**src/rtl/ext_mem_bus_initiator.sv**
```systemverilog
// ext_mem_bus_initiator
// Initiator side of the peripheral memory bus. Turns one CPU load/store into
// an address phase (REQ) and a data phase (DATA), then reports completion with
// a one-cycle cpu_ack (RESP). Load data is sign/zero-extended by access size.
// Optional build macro: EXT_BUS_TIMEOUT_EN adds a bus wait counter that aborts
// a transaction with cpu_err after TIMEOUT_CYCLES stalled cycles.
module ext_mem_bus_initiator #(
  parameter int ADDR_W         = 16,
  parameter int TIMEOUT_CYCLES = 255
) (
  input  logic              clk,
  input  logic              rst_n,
  input  logic              cpu_req,
  input  logic              cpu_we,
  input  logic [ADDR_W-1:0] cpu_addr,
  input  logic [1:0]        cpu_size,
  input  logic              cpu_unsigned,
  input  logic [31:0]       cpu_wdata,
  output logic              cpu_busy,
  output logic              cpu_ack,
  output logic [31:0]       cpu_rdata,
  output logic              cpu_err,
  output logic              bus_req,
  output logic              bus_wr_en,
  output logic [ADDR_W-1:0] bus_addr,
  output logic [1:0]        bus_size,
  output logic [31:0]       bus_wdata,
  input  logic [31:0]       bus_rdata,
  input  logic              bus_ready
);

  typedef enum logic [1:0] {
    S_IDLE = 2'd0,
    S_REQ  = 2'd1,
    S_DATA = 2'd2,
    S_RESP = 2'd3
  } state_t;

  localparam logic [1:0] SZ_BYTE = 2'b00;
  localparam logic [1:0] SZ_HALF = 2'b01;
  localparam logic [1:0] SZ_WORD = 2'b10;
  localparam logic [1:0] SZ_ILL  = 2'b11;

  state_t              r_state;
  logic                r_we;
  logic                r_unsigned;
  logic [1:0]          r_size;
  logic                r_busy;
  logic                r_cpu_ack;
  logic [31:0]         r_cpu_rdata;
  logic                r_cpu_err;
  logic                r_bus_req;
  logic                r_bus_wr_en;
  logic [ADDR_W-1:0]   r_bus_addr;
  logic [1:0]          r_bus_size;
  logic [31:0]         r_bus_wdata;

  logic                w_misaligned;
  logic [31:0]         w_load_data;

`ifdef EXT_BUS_TIMEOUT_EN
  // Counter is at least 8 bits and wide enough to hold TIMEOUT_CYCLES.
  localparam int WAIT_W = ($clog2(TIMEOUT_CYCLES + 1) > 8) ? $clog2(TIMEOUT_CYCLES + 1) : 8;
  localparam logic [WAIT_W-1:0] WAIT_LAST = WAIT_W'(TIMEOUT_CYCLES - 1);
  logic [WAIT_W-1:0]   r_wait;
`endif

  // Reject illegal sizes and accesses not aligned to their size.
  // NOTE: every variable assigned in always_comb gets a default first, so no path can infer a latch.
  always_comb begin
    w_misaligned = 1'b0;
    case (cpu_size)
      SZ_HALF: w_misaligned = cpu_addr[0];
      SZ_WORD: w_misaligned = (cpu_addr[1:0] != 2'b00);
      SZ_ILL:  w_misaligned = 1'b1;
      default: w_misaligned = 1'b0;
    endcase
  end

  // Extend the right-aligned peripheral read data by the latched access size.
  always_comb begin
    w_load_data = bus_rdata;
    case (r_size)
      SZ_BYTE: w_load_data = {{24{~r_unsigned & bus_rdata[7]}},  bus_rdata[7:0]};
      SZ_HALF: w_load_data = {{16{~r_unsigned & bus_rdata[15]}}, bus_rdata[15:0]};
      default: w_load_data = bus_rdata;
    endcase
  end

  // Transaction FSM; every output is a register updated together with the state.
  // NOTE: sequential state uses non-blocking assignments so all registers update from pre-edge values.
  always_ff @(posedge clk) begin
    // NOTE: reset is synchronous; every register, including the state, is cleared inside the clocked block.
    if (!rst_n) begin
      r_state     <= S_IDLE;
      r_we        <= 1'b0;
      r_unsigned  <= 1'b0;
      r_size      <= 2'b00;
      r_busy      <= 1'b0;
      r_cpu_ack   <= 1'b0;
      r_cpu_rdata <= 32'h0;
      r_cpu_err   <= 1'b0;
      r_bus_req   <= 1'b0;
      r_bus_wr_en <= 1'b0;
      r_bus_addr  <= '0;
      r_bus_size  <= 2'b00;
      r_bus_wdata <= 32'h0;
`ifdef EXT_BUS_TIMEOUT_EN
      r_wait      <= '0;
`endif
    end else begin
      r_cpu_ack <= 1'b0;
      case (r_state)
        S_IDLE: begin
          if (cpu_req) begin
            r_we       <= cpu_we;
            r_size     <= cpu_size;
            r_unsigned <= cpu_unsigned;
            r_busy     <= 1'b1;
            if (w_misaligned) begin
              // Rejected without touching the bus.
              r_state     <= S_RESP;
              r_cpu_ack   <= 1'b1;
              r_cpu_err   <= 1'b1;
              r_cpu_rdata <= 32'h0;
            end else begin
              r_state     <= S_REQ;
              r_bus_req   <= 1'b1;
              r_bus_wr_en <= cpu_we;
              r_bus_addr  <= cpu_addr;
              r_bus_size  <= cpu_size;
              r_bus_wdata <= cpu_wdata;
`ifdef EXT_BUS_TIMEOUT_EN
              r_wait      <= '0;
`endif
            end
          end
        end

        S_REQ, S_DATA: begin
          if (bus_ready) begin
            if (r_state == S_REQ) begin
              // Address accepted: drop the strobe, keep the rest of the bus held.
              r_state   <= S_DATA;
              r_bus_req <= 1'b0;
`ifdef EXT_BUS_TIMEOUT_EN
              r_wait    <= '0;
`endif
            end else begin
              r_state     <= S_RESP;
              r_cpu_ack   <= 1'b1;
              r_cpu_err   <= 1'b0;
              r_cpu_rdata <= r_we ? 32'h0 : w_load_data;
              r_bus_wr_en <= 1'b0;
              r_bus_addr  <= '0;
              r_bus_size  <= 2'b00;
              r_bus_wdata <= 32'h0;
            end
          end
`ifdef EXT_BUS_TIMEOUT_EN
          else if (r_wait == WAIT_LAST) begin
            // Peripheral never answered: abandon the access and report an error.
            r_state     <= S_RESP;
            r_cpu_ack   <= 1'b1;
            r_cpu_err   <= 1'b1;
            r_cpu_rdata <= 32'h0;
            r_bus_req   <= 1'b0;
            r_bus_wr_en <= 1'b0;
            r_bus_addr  <= '0;
            r_bus_size  <= 2'b00;
            r_bus_wdata <= 32'h0;
          end else begin
            r_wait <= r_wait + 1'b1;
          end
`endif
        end

        S_RESP: begin
          // A cpu_req seen here is ignored; it is sampled again in IDLE.
          r_state <= S_IDLE;
          r_busy  <= 1'b0;
        end

        default: r_state <= S_IDLE;
      endcase
    end
  end

  assign cpu_busy  = r_busy;
  assign cpu_ack   = r_cpu_ack;
  assign cpu_rdata = r_cpu_rdata;
  assign cpu_err   = r_cpu_err;
  assign bus_req   = r_bus_req;
  assign bus_wr_en = r_bus_wr_en;
  assign bus_addr  = r_bus_addr;
  assign bus_size  = r_bus_size;
  assign bus_wdata = r_bus_wdata;

endmodule

```
**config.mk**
```make
export PLATFORM = asap7
export DESIGN_NAME = ext_mem_bus_initiator
export DESIGN_NICKNAME = d
export VERILOG_FILES = /design/src/rtl/ext_mem_bus_initiator.sv
export SDC_FILE = /design/constraint.sdc
export NUM_CORES = 1
export LEC_CHECK = 0
export BUFFER_PORTS_ARGS = -buffer_cell BUFx4_ASAP7_75t_R
export CAP_MARGIN = 40
export CORE_UTILIZATION = 42
export CORNER = TC
export DETAILED_ROUTE_END_ITERATION = 10
export GPL_TIMING_DRIVEN = 0
export PLACE_DENSITY = 0.7
export SETUP_SLACK_MARGIN = 15.0
export SYNTH_ARGS = -nofsm -noshare
export SYNTH_HDL_FRONTEND = slang
export SYNTH_SLANG_ARGS = --single-unit
export TNS_END_PERCENT = 100
```
**constraint.sdc**
```tcl
# times in ps, capacitances in fF
create_clock -name clk -period 310 [get_ports clk]
set_input_delay 46.5 -clock clk [delete_from_list [all_inputs] [get_ports clk]]
set_output_delay 46.5 -clock clk [all_outputs]
set_load 5 [all_outputs]
```
==> results.md, run 1 <==
* Final Hold Fails at 0
* Crit path kind: flip-flop to flip-flop
* X dimension of the die at 14.80 um
* Internal cell power at 651.4 uW
* Worst-margin pin slew at 61.94 ps
* Most Frequent Cell on Critical Path: BUFx6f_ASAP7_75t_R
* Synth top area cells: DFFHQNx1_ASAP7_75t_R (39%), AND4x1_ASAP7_75t_R (10%), AO21x2_ASAP7_75t_R (8.2%)
* Shortest period the worst path allows at 261.8 ps
* Count of cells along the worst register-to-register path at 6
* WP data arrival at 314 ps
* H-tree levels at 3
* Switch Pwr at 281.5 uW
* Global-route wire length before repair at 2575 um
* Aggregate routed wire length at 1681 um
* Post-route ant nets at 0
* R2R Path End: cpu_rdata[24]
* Number of optimization iterations in the first detailed-route pass at 4
* FILL cells at 866
* Ratio of cells with drive above 1 in the final layout at 51.17%
* GR Util M2 at 20.53%
* Average instance area after synthesis at 0.1278 sq um
* Post-detailed-placement half-perimeter wirelength at 1292 um
* Mean number of vias per cell at 6.871
* Sum of negative setup slack at 0 ps
* Clock tree from TritonCTS: built
* Maximum count of clock buffers along a single path at 2
* Resized Gates After CTS at 0
* # diodes at 0
* Area of the multi-input gates at 32.63 sq um
* Via Count at 5,641
* Flop pwr share at 42.7%
* RSZ-0062 raised after global routing: no
* Placeable core region at 161.7 sq um
* Wire per inst at 2.048 um
* Max-capacitance violation count at 0
* Primary flip-flop cell chosen by synthesis mapping: DFFHQNx1_ASAP7_75t_R
* Initial Utilization at 42.52%
* Reg2reg setup slack at 48 ps
* M4 layer usage reported by global route at 3.082%
* Total number of yosys warnings at 1
* Global-route layer with the greatest usage: M2
* Power Dens Cells at 10,230 mW/mm^2
* Combinational fraction of design power at 31.8%
* Worst IR Drop VDD at 3827 uV
* Via count of the first global-routing pass at 5,497
* Vertical extent of the die at 14.80 um
* Net count, final at 810
* P_leak at 97.35 nW
* Startpoint type of the worst setup path: flip-flop
* Global-route M3 utilization at 17.57%
* Worst setup skew after layout at 4.745 ps
* Clock sink count at 93
* Switching part of the total power at 30.17%
* Std cell rows at 47
* Leading area contributor after synthesis: DFFHQNx1_ASAP7_75t_R
* Max-slew violation total from the final report at 0
* Total gr overflow at 0
* WP data required at 362 ps
* Endpoint, Worst Hold: r_unsigned
* WHS at 17.46 ps
* Clock transition at the registers of the reported paths at 27 ps
* Post-synthesis instance area at 68.76 sq um
* Buffers on Ports at 173
* Synth-to-Final Area Change at 32.66%
* #FFs+latches synth at 93
* Latest clock arrival within the worst-skew pair at 65 ps
* Number of distinct standard cells referenced by the synthesized netlist at 28
* Top Ports at 175
* Post-synthesis async set-or-reset flop share at 0%
* Worst path slowest cell: DFFHQNx1_ASAP7_75t_R
* Number of violations reported at the end of detailed-routing iteration 0 at 177
* Period utilisation layout at 84.46%
* Clock root buffer master: BUFx4_ASAP7_75t_R
* Tot GR Track Use at 9.246%
* Count of unresolved DRC violations after routing at 0
* Type of element capturing the critical path: flip-flop
* Worst hold path cell count at 2
* Outcome: finished, final reports clean
* Buffers inserted during post-CTS setup optimization at 0
* Synthesized netlist cell count at 538
* # hold bufs at CTS at 0
* Clock network fraction of total power at 25.5%
* List of cells traversed by the critical path: BUFx6f > XNOR2x2 > NOR2x2 > BUFx6f > BUFx3 > AO31x2
* Fmax at 3820 MHz
* Area fraction of the dominant cell type after synthesis at 39.44%
* Max incr delay on CP at 58 ps
* Die footprint at 218.9 sq um
* Worst Hold Launch: cpu_unsigned
* Maximum number of pins on one net before global-route repair at 15
* Number of buffers created by CTS at 9
* Final estimated routing congestion in global placement at 0.5866
* CP Max Fanout at 10
* Area occupied by registers at 27.12 sq um
* Sequential element share of the synthesized area at 39.44%
* Total nets after synthesis at 626
* Worst hold path type: input pin to flip-flop
* Reg2Reg Launch Point: r_state[0]
* Number of setup violations in the final report at 0
* Slew HR at 80.64%
[worst max-delay path by stage]
| stage | start | to | slack (ps) | depth (start not counted) |
|---|---|---|---|---|
| 3_3_place_gp | cpu_addr[0] | cpu_rdata[30] | 43 | 6 |
| 3_5_place_dp | cpu_addr[0] | cpu_rdata[30] | 42 | 6 |
| 6_report | r_state[0] | cpu_rdata[24] | 48 | 6 |
| 2_1_floorplan | r_state[0] | cpu_rdata[22] | 69 | 6 |
| 4_1_cts | r_state[0] | cpu_rdata[24] | 48 | 6 |
| 5_1_grt | r_state[0] | bus_wdata[17] | 40 | 8 |
[cell usage in the layout, fill, tap and decap left out, types with 5 or more instances in the layout]
| cell type | instances |
|---|---|
| BUFx2_ASAP7_75t_R | 31 |
| BUFx4f_ASAP7_75t_R | 5 |
| AO21x2_ASAP7_75t_R | 55 |
| AO31x2_ASAP7_75t_R | 16 |
| BUFx6f_ASAP7_75t_R | 9 |
| AND4x1_ASAP7_75t_R | 68 |
| AND3x1_ASAP7_75t_R | 54 |
| AND2x2_ASAP7_75t_R | 22 |
| DFFHQNx1_ASAP7_75t_R | 93 |
| AO22x1_ASAP7_75t_R | 17 |
| BUFx4_ASAP7_75t_R | 182 |
| AO21x1_ASAP7_75t_R | 25 |
| INVx1_ASAP7_75t_R | 91 |
| BUFx3_ASAP7_75t_R | 11 |
| OA211x2_ASAP7_75t_R | 22 |
[flip-flops by register name, indices dropped and copies added, names as in the netlist]
register and count:
cpu_rdata 32, r_state 2, bus_size 2, bus_wdata 32, cpu_busy 1, cpu_ack 1, bus_req 1, r_size 2
bus_wr_en 1, r_we 1, bus_addr 16, r_unsigned 1, cpu_err 1
[logic make-up after synthesis]
kind of cell	count (synthesis)	synth area share, %
AO/OA/AOI/OAI	139	24.36
flip-flops	93	39.44
AND/OR/NAND/NOR	160	22.86
XOR/XNOR	1	0.2332
buffers and inverters	145	13.10
[critical path, delay by kind of cell (launching register included)]
| family | cells | cell delay (ps) |
|---|---|---|
| AO/OA/AOI/OAI | 1 | 28 |
| XOR/XNOR | 1 | 51 |
| buffers and inverters | 3 | 86 |
| flip-flops | 1 | 58 |
| AND/OR/NAND/NOR | 1 | 21 |
[synth_stat cells, types with 3 or more instances]
master	instances
AO21x1_ASAP7_75t_R	25
OA21x2_ASAP7_75t_R	3
AND3x1_ASAP7_75t_R	54
INVx1_ASAP7_75t_R	91
OA211x2_ASAP7_75t_R	22
AND4x1_ASAP7_75t_R	68
AND2x2_ASAP7_75t_R	22
DFFHQNx1_ASAP7_75t_R	93
BUFx2_ASAP7_75t_R	30
AO31x2_ASAP7_75t_R	16
BUFx6f_ASAP7_75t_R	9
NAND2x1_ASAP7_75t_R	4
BUFx3_ASAP7_75t_R	11
AO22x1_ASAP7_75t_R	17
AO21x2_ASAP7_75t_R	55
[layer usage]
layer  wire length (um)  part of all wire, %
M7                    0                    0
M6                    0                    0
M5                   97                  5.8
M4                  193                   11
M3                  769                   46
M2                  622                   37
[area by class of cell]
cell class / instances / area share [%]
multi-input combinational: 300 / 35.77
sequential: 93 / 29.73
timing repair buffer: 173 / 19.36
buffer: 53 / 5.435
inverter: 92 / 4.444
tap: 94 / 3.005
clock buffer: 15 / 2.174
clock inverter: 1 / 0.07992
[power by group through the flow]
| stage | Clock [mW] | Sequential (mW) | Combinational, mW |
|---|---|---|---|
| 4_1_cts | 0.241 | 0.399 | 0.297 |
| 2_1_floorplan | 0 | 0.414 | 0.209 |
| 3_3_place_gp | 0 | 0.414 | 0.294 |
| 5_1_grt | 0.251 | 0.400 | 0.309 |
| 3_5_place_dp | 0 | 0.415 | 0.296 |
| 6_report | 0.238 | 0.399 | 0.297 |
[per-stage QoR]
stage          area [sq um]  cells  utilization [%]  worst slack (ps)  total power, mW
2_1_floorplan         68.76    538                -             69.16           0.6223
3_3_place_gp          89.16    805            55.13             43.03           0.7083
3_5_place_dp          89.16    805            55.13             42.12           0.7107
4_1_cts               91.21    821            56.40             48.23           0.9369
5_1_grt               91.21    821            56.40             39.51           0.9594
6_report              91.21    821            56.40             48.19           0.9329
Power figures use the tool's default switching activity.
==> inputs of run 2 (changes only) <==
--- a/config.mk
+++ b/config.mk
@@ -5,13 +5,14 @@
 export SDC_FILE = /design/constraint.sdc
 export NUM_CORES = 1
 export LEC_CHECK = 0
+export ABC_AREA = 1
 export BUFFER_PORTS_ARGS = -buffer_cell BUFx4_ASAP7_75t_R
 export CAP_MARGIN = 40
 export CORE_UTILIZATION = 42
 export CORNER = TC
 export DETAILED_ROUTE_END_ITERATION = 10
 export GPL_TIMING_DRIVEN = 0
-export PLACE_DENSITY = 0.7
+export PLACE_DENSITY = 0.71
 export SETUP_SLACK_MARGIN = 15.0
 export SYNTH_ARGS = -nofsm -noshare
 export SYNTH_HDL_FRONTEND = slang
==> constraint.sdc (replaced) <==
# times in ps, capacitances in fF
create_clock -name clk -period 221 [get_ports clk]
set_input_delay 33.15 -clock clk [delete_from_list [all_inputs] [get_ports clk]]
set_output_delay 33.15 -clock clk [all_outputs]
set_load 5 [all_outputs]
==> run 2 against run 1 <==
The run now ends with setup timing unresolved; critical endpoint is now cpu_rdata[13]; count of clock-buffer cells in the layout down 1; wire length up 7.9%; non-clock buffer count is 46 higher; combinational power rose to 3.5 times the previous value; utilization grew 4.3 points; register-to-register slack worse by 75 ps; global-route usage fell by 0.69 points; clock skew increased by 0.30 ps; synthesized cell count grew 20%; hold slack worse by 11 ps.
==> results.md, run 2 <==
* Synth cell count leaders: INVx1_ASAP7_75t_R (98), DFFHQNx1_ASAP7_75t_R (93), OAI21x1_ASAP7_75t_R (88)
* Total number of yosys warnings at 1 (unchanged)
* Fmax at 4039 MHz (+5.7%)
* Final estimated routing congestion in global placement at 0.5665 (-3.4%)
* Type of element capturing the critical path: flip-flop
* Primary flip-flop cell chosen by synthesis mapping: DFFHQNx1_ASAP7_75t_R
* Mean number of vias per cell at 5.874 (-15%)
* Final std cells w/o fill at 992 (+21%)
* Via Count at 5,827 (+3.3%)
* Synthesized netlist cell count at 644 (+20%)
* Reg2reg setup slack at -27 ps (-75 ps)
* Number of setup violations in the final report at 84 (+84)
* Count of unresolved DRC violations after routing at 0 (unchanged)
* Number of buffers created by CTS at 9 (unchanged)
* Post-synthesis instance area at 80.50 sq um (+17%)
* Via count of the first global-routing pass at 5,671 (+3.2%)
* Aggregate routed wire length at 1814 um (+7.9%)
* Vertical extent of the die at 15.84 um (+7.1%)
* FILL cells at 984 (+14%)
* Tot GR Track Use at 8.560% (-0.69 points)
* H-tree levels at 3 (unchanged)
* Ratio of cells with drive above 1 in the final layout at 50.90% (-0.27 points)
* Startpoint type of the worst setup path: flip-flop
* Post-synthesis async set-or-reset flop share at 0% (unchanged)
* Worst Hold Launch: cpu_we
* Worst hold path cell count at 2 (unchanged)
* Maximum count of clock buffers along a single path at 2 (unchanged)
* Max-slew violation total from the final report at 0 (unchanged)
* Top Ports at 175 (unchanged)
* Reg2Reg Launch Point: r_state[0]
* Maximum number of pins on one net before global-route repair at 15 (unchanged)
* Initial Utilization at 43.30% (+0.78 points)
* Slew HR at 77.98% (-2.7 points)
* Count of cells along the worst register-to-register path at 7 (+1)
* Clock root buffer master: BUFx4_ASAP7_75t_R
* Final Hold Fails at 0 (unchanged)
* Latest clock arrival within the worst-skew pair at 65 ps (about the same)
* Leading area contributor after synthesis: DFFHQNx1_ASAP7_75t_R
* Leading cell type by number of instances after synthesis: INVx1_ASAP7_75t_R
* WP data arrival at 300 ps (-14 ps)
* Average instance area after synthesis at 0.1250 sq um (-2.2%)
* R2R Path End: cpu_rdata[13]
* Shortest period the worst path allows at 247.6 ps (-14.22 ps)
* #FFs+latches synth at 93 (unchanged)
* Power Dens Cells at 17,830 mW/mm^2 (+74%)
* Endpoint, Worst Hold: r_we
* Clock tree from TritonCTS: built
* WP data required at 274 ps (-89 ps)
* Number of distinct standard cells referenced by the synthesized netlist at 30 (+7.1%)
* Max-capacitance violation count at 0 (unchanged)
* Buffers on Ports at 173 (unchanged)
* Placeable core region at 185.9 sq um (+15%)
* Placed instance count at 917 (+14%)
* Commonest cells after routing, fill and taps aside: BUFx4_ASAP7_75t_R (119), DFFHQNx1_ASAP7_75t_R (92), OAI21x1_ASAP7_75t_R (88), NAND2x1_ASAP7_75t_R (74), NOR2x1_ASAP7_75t_R (70)
* Net count, final at 975 (+20%)
* Outcome: finished, violations left
* Clock sink count at 93 (unchanged)
* Total gr overflow at 0 (unchanged)
* Clock transition at the registers of the reported paths at 28 ps (about the same)
* Synth top area cells: DFFHQNx1_ASAP7_75t_R (34%), OAI21x1_ASAP7_75t_R (13%), NAND2x1_ASAP7_75t_R (8.3%)
* Worst hold path type: input pin to flip-flop
* Crit path kind: flip-flop to flip-flop
* Worst setup skew after layout at 5.046 ps (+0.3005 ps)
* Number of violations reported at the end of detailed-routing iteration 0 at 68 (-62%)
* Number of optimization iterations in the first detailed-route pass at 4 (unchanged)
* Die footprint at 251.0 sq um (+15%)
* Global-route wire length before repair at 2731 um (+6.1%)
* Post-detailed-placement half-perimeter wirelength at 1383 um (+7.0%)
* Worst-margin pin slew at 70.47 ps (+8.537 ps)
* RSZ-0062 raised after global routing: yes
* Worst IR Drop VDD at 5291 uV (+38%)
* Sequential element share of the synthesized area at 33.69% (-5.8 points)
* # diodes at 0 (unchanged)
* Synth-to-Final Area Change at 40.17%
* Total nets after synthesis at 732 (+17%)
* X dimension of the die at 15.84 um (+7.1%)
* Violated checks: setup timing
* CP Max Fanout at 8 (-2)
* P_leak at 115.1 nW (+18%)
* Area fraction of the dominant cell type after synthesis at 33.69% (-5.8 points)
* Wire per inst at 1.829 um (-11%)
* Min setup slack post-route at -26.59 ps (-74.78 ps)
* Post-route ant nets at 0 (unchanged)
* Std cell rows at 50 (+6.4%)
* Pre-CTS setup slack at -48.71 ps (-90.83 ps)
* Period utilisation layout at 112.0% (+28 points)
* Most common library cell in the layout ignoring fill and taps: BUFx4_ASAP7_75t_R
==> run 2: per-layer routing <==
metal  vias up  routed length, um  part of all wire (%)  global-route usage (%)
M1        2433                  -                     -                       -
M2        3002                659                    36                   17.27
M3         314                859                    47                   16.53
M4          78                227                    13                   5.343
M5           0                 67                   3.7                   2.908
M6           0                  0                     0                       0
M7           -                  0                     0                       0
==> run 2: how the worst max path moves through the flow <==
stage / slack [ps] / endpoint / start
floorplan: -29 / bus_wdata[0] / r_state[0]
global placement: -46 / cpu_rdata[23] / r_state[0]
detailed placement: -49 / cpu_rdata[23] / r_state[0]
CTS: -25 / bus_wdata[16] / r_state[0]
global route: -34 / bus_wdata[17] / r_state[0]
finish: -27 / cpu_rdata[13] / r_state[0]
==> run 2: critical path, cell delays in order, from the launching register on <==
cell and delay, ps:
DFFHQNx2_ASAP7_75t_R 71, BUFx3_ASAP7_75t_R 26, XOR2x2_ASAP7_75t_R 46, NAND2x2_ASAP7_75t_R 21
BUFx6f_ASAP7_75t_R 30, NOR2x1_ASAP7_75t_R 15, OAI21x1_ASAP7_75t_R 11, NOR2x1_ASAP7_75t_R 11
==> run 2: logic make-up after synthesis <==
kind of cell    count (synthesis)  synth area share (%)
buf+inv                       144                 12.39
compound gates                124                 17.90
simple gates                  282                 35.83
xor+xnor                        1                0.1992
flops                          93                 33.69
==> run 2: final cells by class <==
cell class	count	area, sq um	area share, %
Sequential cell	93	27.13	24.05
Timing Repair Buffer	232	24.68	21.88
Buffer	40	6.896	6.112
Inverter	104	5.453	4.833
Tap cell	100	2.916	2.584
Clock inverter	2	0.1458	0.1292
Multi-Input combinational cell	407	43.83	38.84
Clock buffer	14	1.779	1.576
==> run 2: through the flow <==
stage,instance area (sq um),hold WS (ps),TNS (ps),power (mW),util [%]
floorplan,80.67,43.99,-1875,1.336,-
global placement,101.2,66.78,-3246,1.545,54.46
detailed placement,101.2,67.65,-3317,1.553,54.46
CTS,104.4,1.078,-1734,1.885,56.17
global route,112.8,1.726,-2541,2.075,60.70
finish,112.8,6.757,-1865,2.012,60.70
==> run 2: where the power goes <==
part	internal [mW]	leakage [nW]	switching, mW
logic	0.477	91.7	0.573
clock network	0.154	2.46	0.169
registers	0.612	20.9	0.0278
==> run 2: what timing repair did <==
item / in CTS / in global routing
gates resized for setup: 7 / 145
endpoints found under the setup margin: 84 / 172
endpoints found under the hold margin: 0 / 3
cloned: 1 / 7
pin swaps: 6 / 34
setup buffers: 10 / 38
hold buffers: 0 / 3
==> inputs of run 3 (changes only) <==
--- a/config.mk
+++ b/config.mk
@@ -8,11 +8,11 @@
 export ABC_AREA = 1
 export BUFFER_PORTS_ARGS = -buffer_cell BUFx4_ASAP7_75t_R
 export CAP_MARGIN = 40
-export CORE_UTILIZATION = 42
+export CORE_UTILIZATION = 49
 export CORNER = TC
 export DETAILED_ROUTE_END_ITERATION = 10
 export GPL_TIMING_DRIVEN = 0
-export PLACE_DENSITY = 0.71
+export PLACE_DENSITY = 0.8
 export SETUP_SLACK_MARGIN = 15.0
 export SYNTH_ARGS = -nofsm -noshare
 export SYNTH_HDL_FRONTEND = slang
==> run 3 against run 2 <==
The flow still finishes with violations (setup timing); via count up 0.51%; maximum frequency fell by 0.76%; count of clock-buffer cells in the layout rose by 2; cell count is 1.1% lower; critical path depth is 1 higher; clock power up 15%; non-clock buffer count is 5 lower; die area decreased by 13%; utilization grew 9.1 points; critical path type unchanged; critical endpoint is now bus_wdata[10].
==> results.md, run 3 (synthesis gave the netlist of run 2 again) <==
* Outcome: finished, violations left
* Violated checks: setup timing
* Clock transition at the registers of the reported paths at 27 ps (about the same)
* WHS at 4.899 ps (-1.859 ps)
* Initial Utilization at 49.77% (+6.5 points)
* Type of element capturing the critical path: flip-flop
* Pre-CTS setup slack at -47.13 ps (+1.579 ps)
* Worst path slowest cell: DFFHQNx2_ASAP7_75t_R
* Net count, final at 970 (-0.51%)
* Worst-margin pin slew at 72.71 ps (+2.237 ps)
* Clock sink count at 93 (unchanged)
* WP data required at 284 ps (+11 ps)
* Total gr overflow at 0 (unchanged)
* Count of cells along the worst register-to-register path at 8 (+1)
* Count of unresolved DRC violations after routing at 0 (unchanged)
* Worst Hold Launch: bus_ready
* Period utilisation layout at 112.9% (+0.86 points)
* Clock root buffer master: BUFx4_ASAP7_75t_R
* DP Area at 101.1 sq um (-0.17%)
* P_leak at 116.2 nW (+0.97%)
* Synth-to-Final Area Change at 40.30% (about the same)
* Vertical extent of the die at 14.82 um (-6.5%)
* FILL cells at 848 (-14%)
* Via Count at 5,857 (+0.51%)
* Placeable core region at 161.7 sq um (-13%)
* Number of violations reported at the end of detailed-routing iteration 0 at 95 (+40%)
* Wire per inst at 1.804 um (-1.3%)
* Worst IR Drop VDD at 4922 uV (-7.0%)
* Reg2reg setup slack at -28 ps (-2 ps)
* RSZ-0062 raised after global routing: yes
* Post-route ant nets at 0 (unchanged)
* Final design utilization at 69.83% (+9.1 points)
* Worst hold path type: input pin to flip-flop
* Commonest cells after routing, fill and taps aside: BUFx4_ASAP7_75t_R (114), DFFHQNx1_ASAP7_75t_R (92), OAI21x1_ASAP7_75t_R (88), NAND2x1_ASAP7_75t_R (76)
* Max-capacitance violation count at 0 (unchanged)
* Tot GR Track Use at 10.11% (+1.6 points)
* Fmax at 4008 MHz (-0.76%)
* Endpoint, Worst Hold: r_state[1]
* Global-route wire length before repair at 2804 um (+2.7%)
* Top Ports at 175 (unchanged)
* Area occupied by registers at 27.13 sq um (unchanged)
* List of cells traversed by the critical path: AND2x4 > NAND2x2 > OAI21x1 > BUFx6f > BUFx12f > BUFx12f > OAI21x1 > NOR2x2
* Number of setup violations in the final report at 84 (unchanged)
* Slew HR at 77.28% (-0.70 points)
* Worst hold path cell count at 3 (+1)
* Combinational fraction of design power at 50.4% (-1.8 points)
* # diodes at 0 (unchanged)
* Top delay family on crit path: flip-flops
* Flop pwr share at 31.4% (-0.4 points)
* Maximum number of pins on one net before global-route repair at 15 (unchanged)
* Shortest period the worst path allows at 249.5 ps (+1.906 ps)
* Via count of the first global-routing pass at 5,974 (+5.3%)
* Max incr delay on CP at 81 ps (+10 ps)
* Worst setup path start: r_state[0]
* Std cell rows at 47 (-6.0%)
* Switch Pwr at 766.4 uW (-0.34%)
* Post-detailed-placement half-perimeter wirelength at 1337 um (-3.3%)
* Maximum count of clock buffers along a single path at 2 (unchanged)
* Crit path kind: flip-flop to flip-flop
* CP Max Fanout at 8 (unchanged)
* Buffers on Ports at 173 (unchanged)
* Startpoint type of the worst setup path: flip-flop
* Number of optimization iterations in the first detailed-route pass at 2 (-2)
* Mean number of vias per cell at 5.970 (+1.6%)
* Most common library cell in the layout ignoring fill and taps: BUFx4_ASAP7_75t_R
* H-tree levels at 3 (unchanged)
* Latest clock arrival within the worst-skew pair at 65 ps (about the same)
* Number of buffers created by CTS at 9 (unchanged)
* Max-slew violation total from the final report at 0 (unchanged)
* Reg2Reg Launch Point: r_state[0]
* Power Dens Cells at 18,050 mW/mm^2 (+1.2%)
* Die footprint at 219.5 sq um (-13%)
* Area of the multi-input gates at 44.41 sq um (+1.3%)
* Aggregate routed wire length at 1770 um (-2.4%)
* Internal cell power at 1.272 mW (+2.3%)
* Worst path bufs/invs at 3 (+1)
* Ratio of cells with drive above 1 in the final layout at 49.61% (-1.3 points)
* Worst setup skew after layout at 3.855 ps (-1.190 ps)
* Final design area excluding fillers at 112.9 sq um (about the same)
* Clock network fraction of total power at 18.2% (+2.2 points)
* Final Hold Fails at 0 (unchanged)
* Final estimated routing congestion in global placement at 0.5569 (-1.7%)
* Clock tree from TritonCTS: built
* X dimension of the die at 14.82 um (-6.5%)
* R2R Path End: bus_wdata[10]
* WP data arrival at 313 ps (+13 ps)
* Switching part of the total power at 37.60% (-0.62 points)
* Min setup slack post-route at -28.50 ps (-1.906 ps)
-- run 3: layout make-up --
cell class | instances | share of cell area, %
clock buffers | 16 | 2.066
multi-input cells | 407 | 39.32
repair buffers | 227 | 21.86
plain buffers | 40 | 5.551
flip-flops and latches | 93 | 24.03
well taps | 94 | 2.427
inverters | 104 | 4.751
-- run 3: worst max-delay path by stage --
stage / to / depth (start not counted) / slack [ps]
6_report: bus_wdata[10] / 8 / -28
5_1_grt: bus_wdata[9] / 8 / -37
4_1_cts: bus_wdata[24] / 7 / -26
3_5_place_dp: cpu_rdata[23] / 6 / -47
3_3_place_gp: cpu_rdata[23] / 6 / -46
2_1_floorplan: bus_wdata[0] / 7 / -29
-- run 3: stage by stage --
stage               setup TNS, ps  total power, mW  instances
floorplan                   -1875            1.336        644
global placement            -3148            1.541        911
detailed placement          -3315            1.551        911
CTS                         -1763            1.984        949
global route                -2598            2.101        981
finish                      -1849            2.038        981
-- run 3: what timing repair did --
action	in CTS	in global routing
gates cloned	10	0
setup endpoints to repair	84	175
setup buffers	12	30
hold buffers	0	2
pin swaps	13	18
resized for setup	55	110
hold endpoints to repair	0	2
-- run 3: layer usage --
layer	share of wire (%)	routed length (um)	vias to the layer above	track usage, %
M1	-	-	2423	-
M2	35	612	3041	19.63
M3	49	862	303	20.68
M4	11	203	90	5.237
M5	5.1	91	0	3.902
M6	0	0	0	0
M7	0	0	-	0
-- run 3: worst min-delay path, cell delays in order --
cell	delay, ps
BUFx4_ASAP7_75t_R	23
OR3x1_ASAP7_75t_R	20
AOI21x1_ASAP7_75t_R	10
-- run 3: power groups by stage --
| stage | clock, mW | sequential, mW | combinational [mW] |
|---|---|---|---|
| 5_1_grt | 0.390 | 0.643 | 1.07 |
| 2_1_floorplan | 0 | 0.654 | 0.682 |
| 6_report | 0.372 | 0.640 | 1.03 |
| 3_3_place_gp | 0 | 0.656 | 0.885 |
| 3_5_place_dp | 0 | 0.657 | 0.895 |
| 4_1_cts | 0.374 | 0.634 | 0.976 |
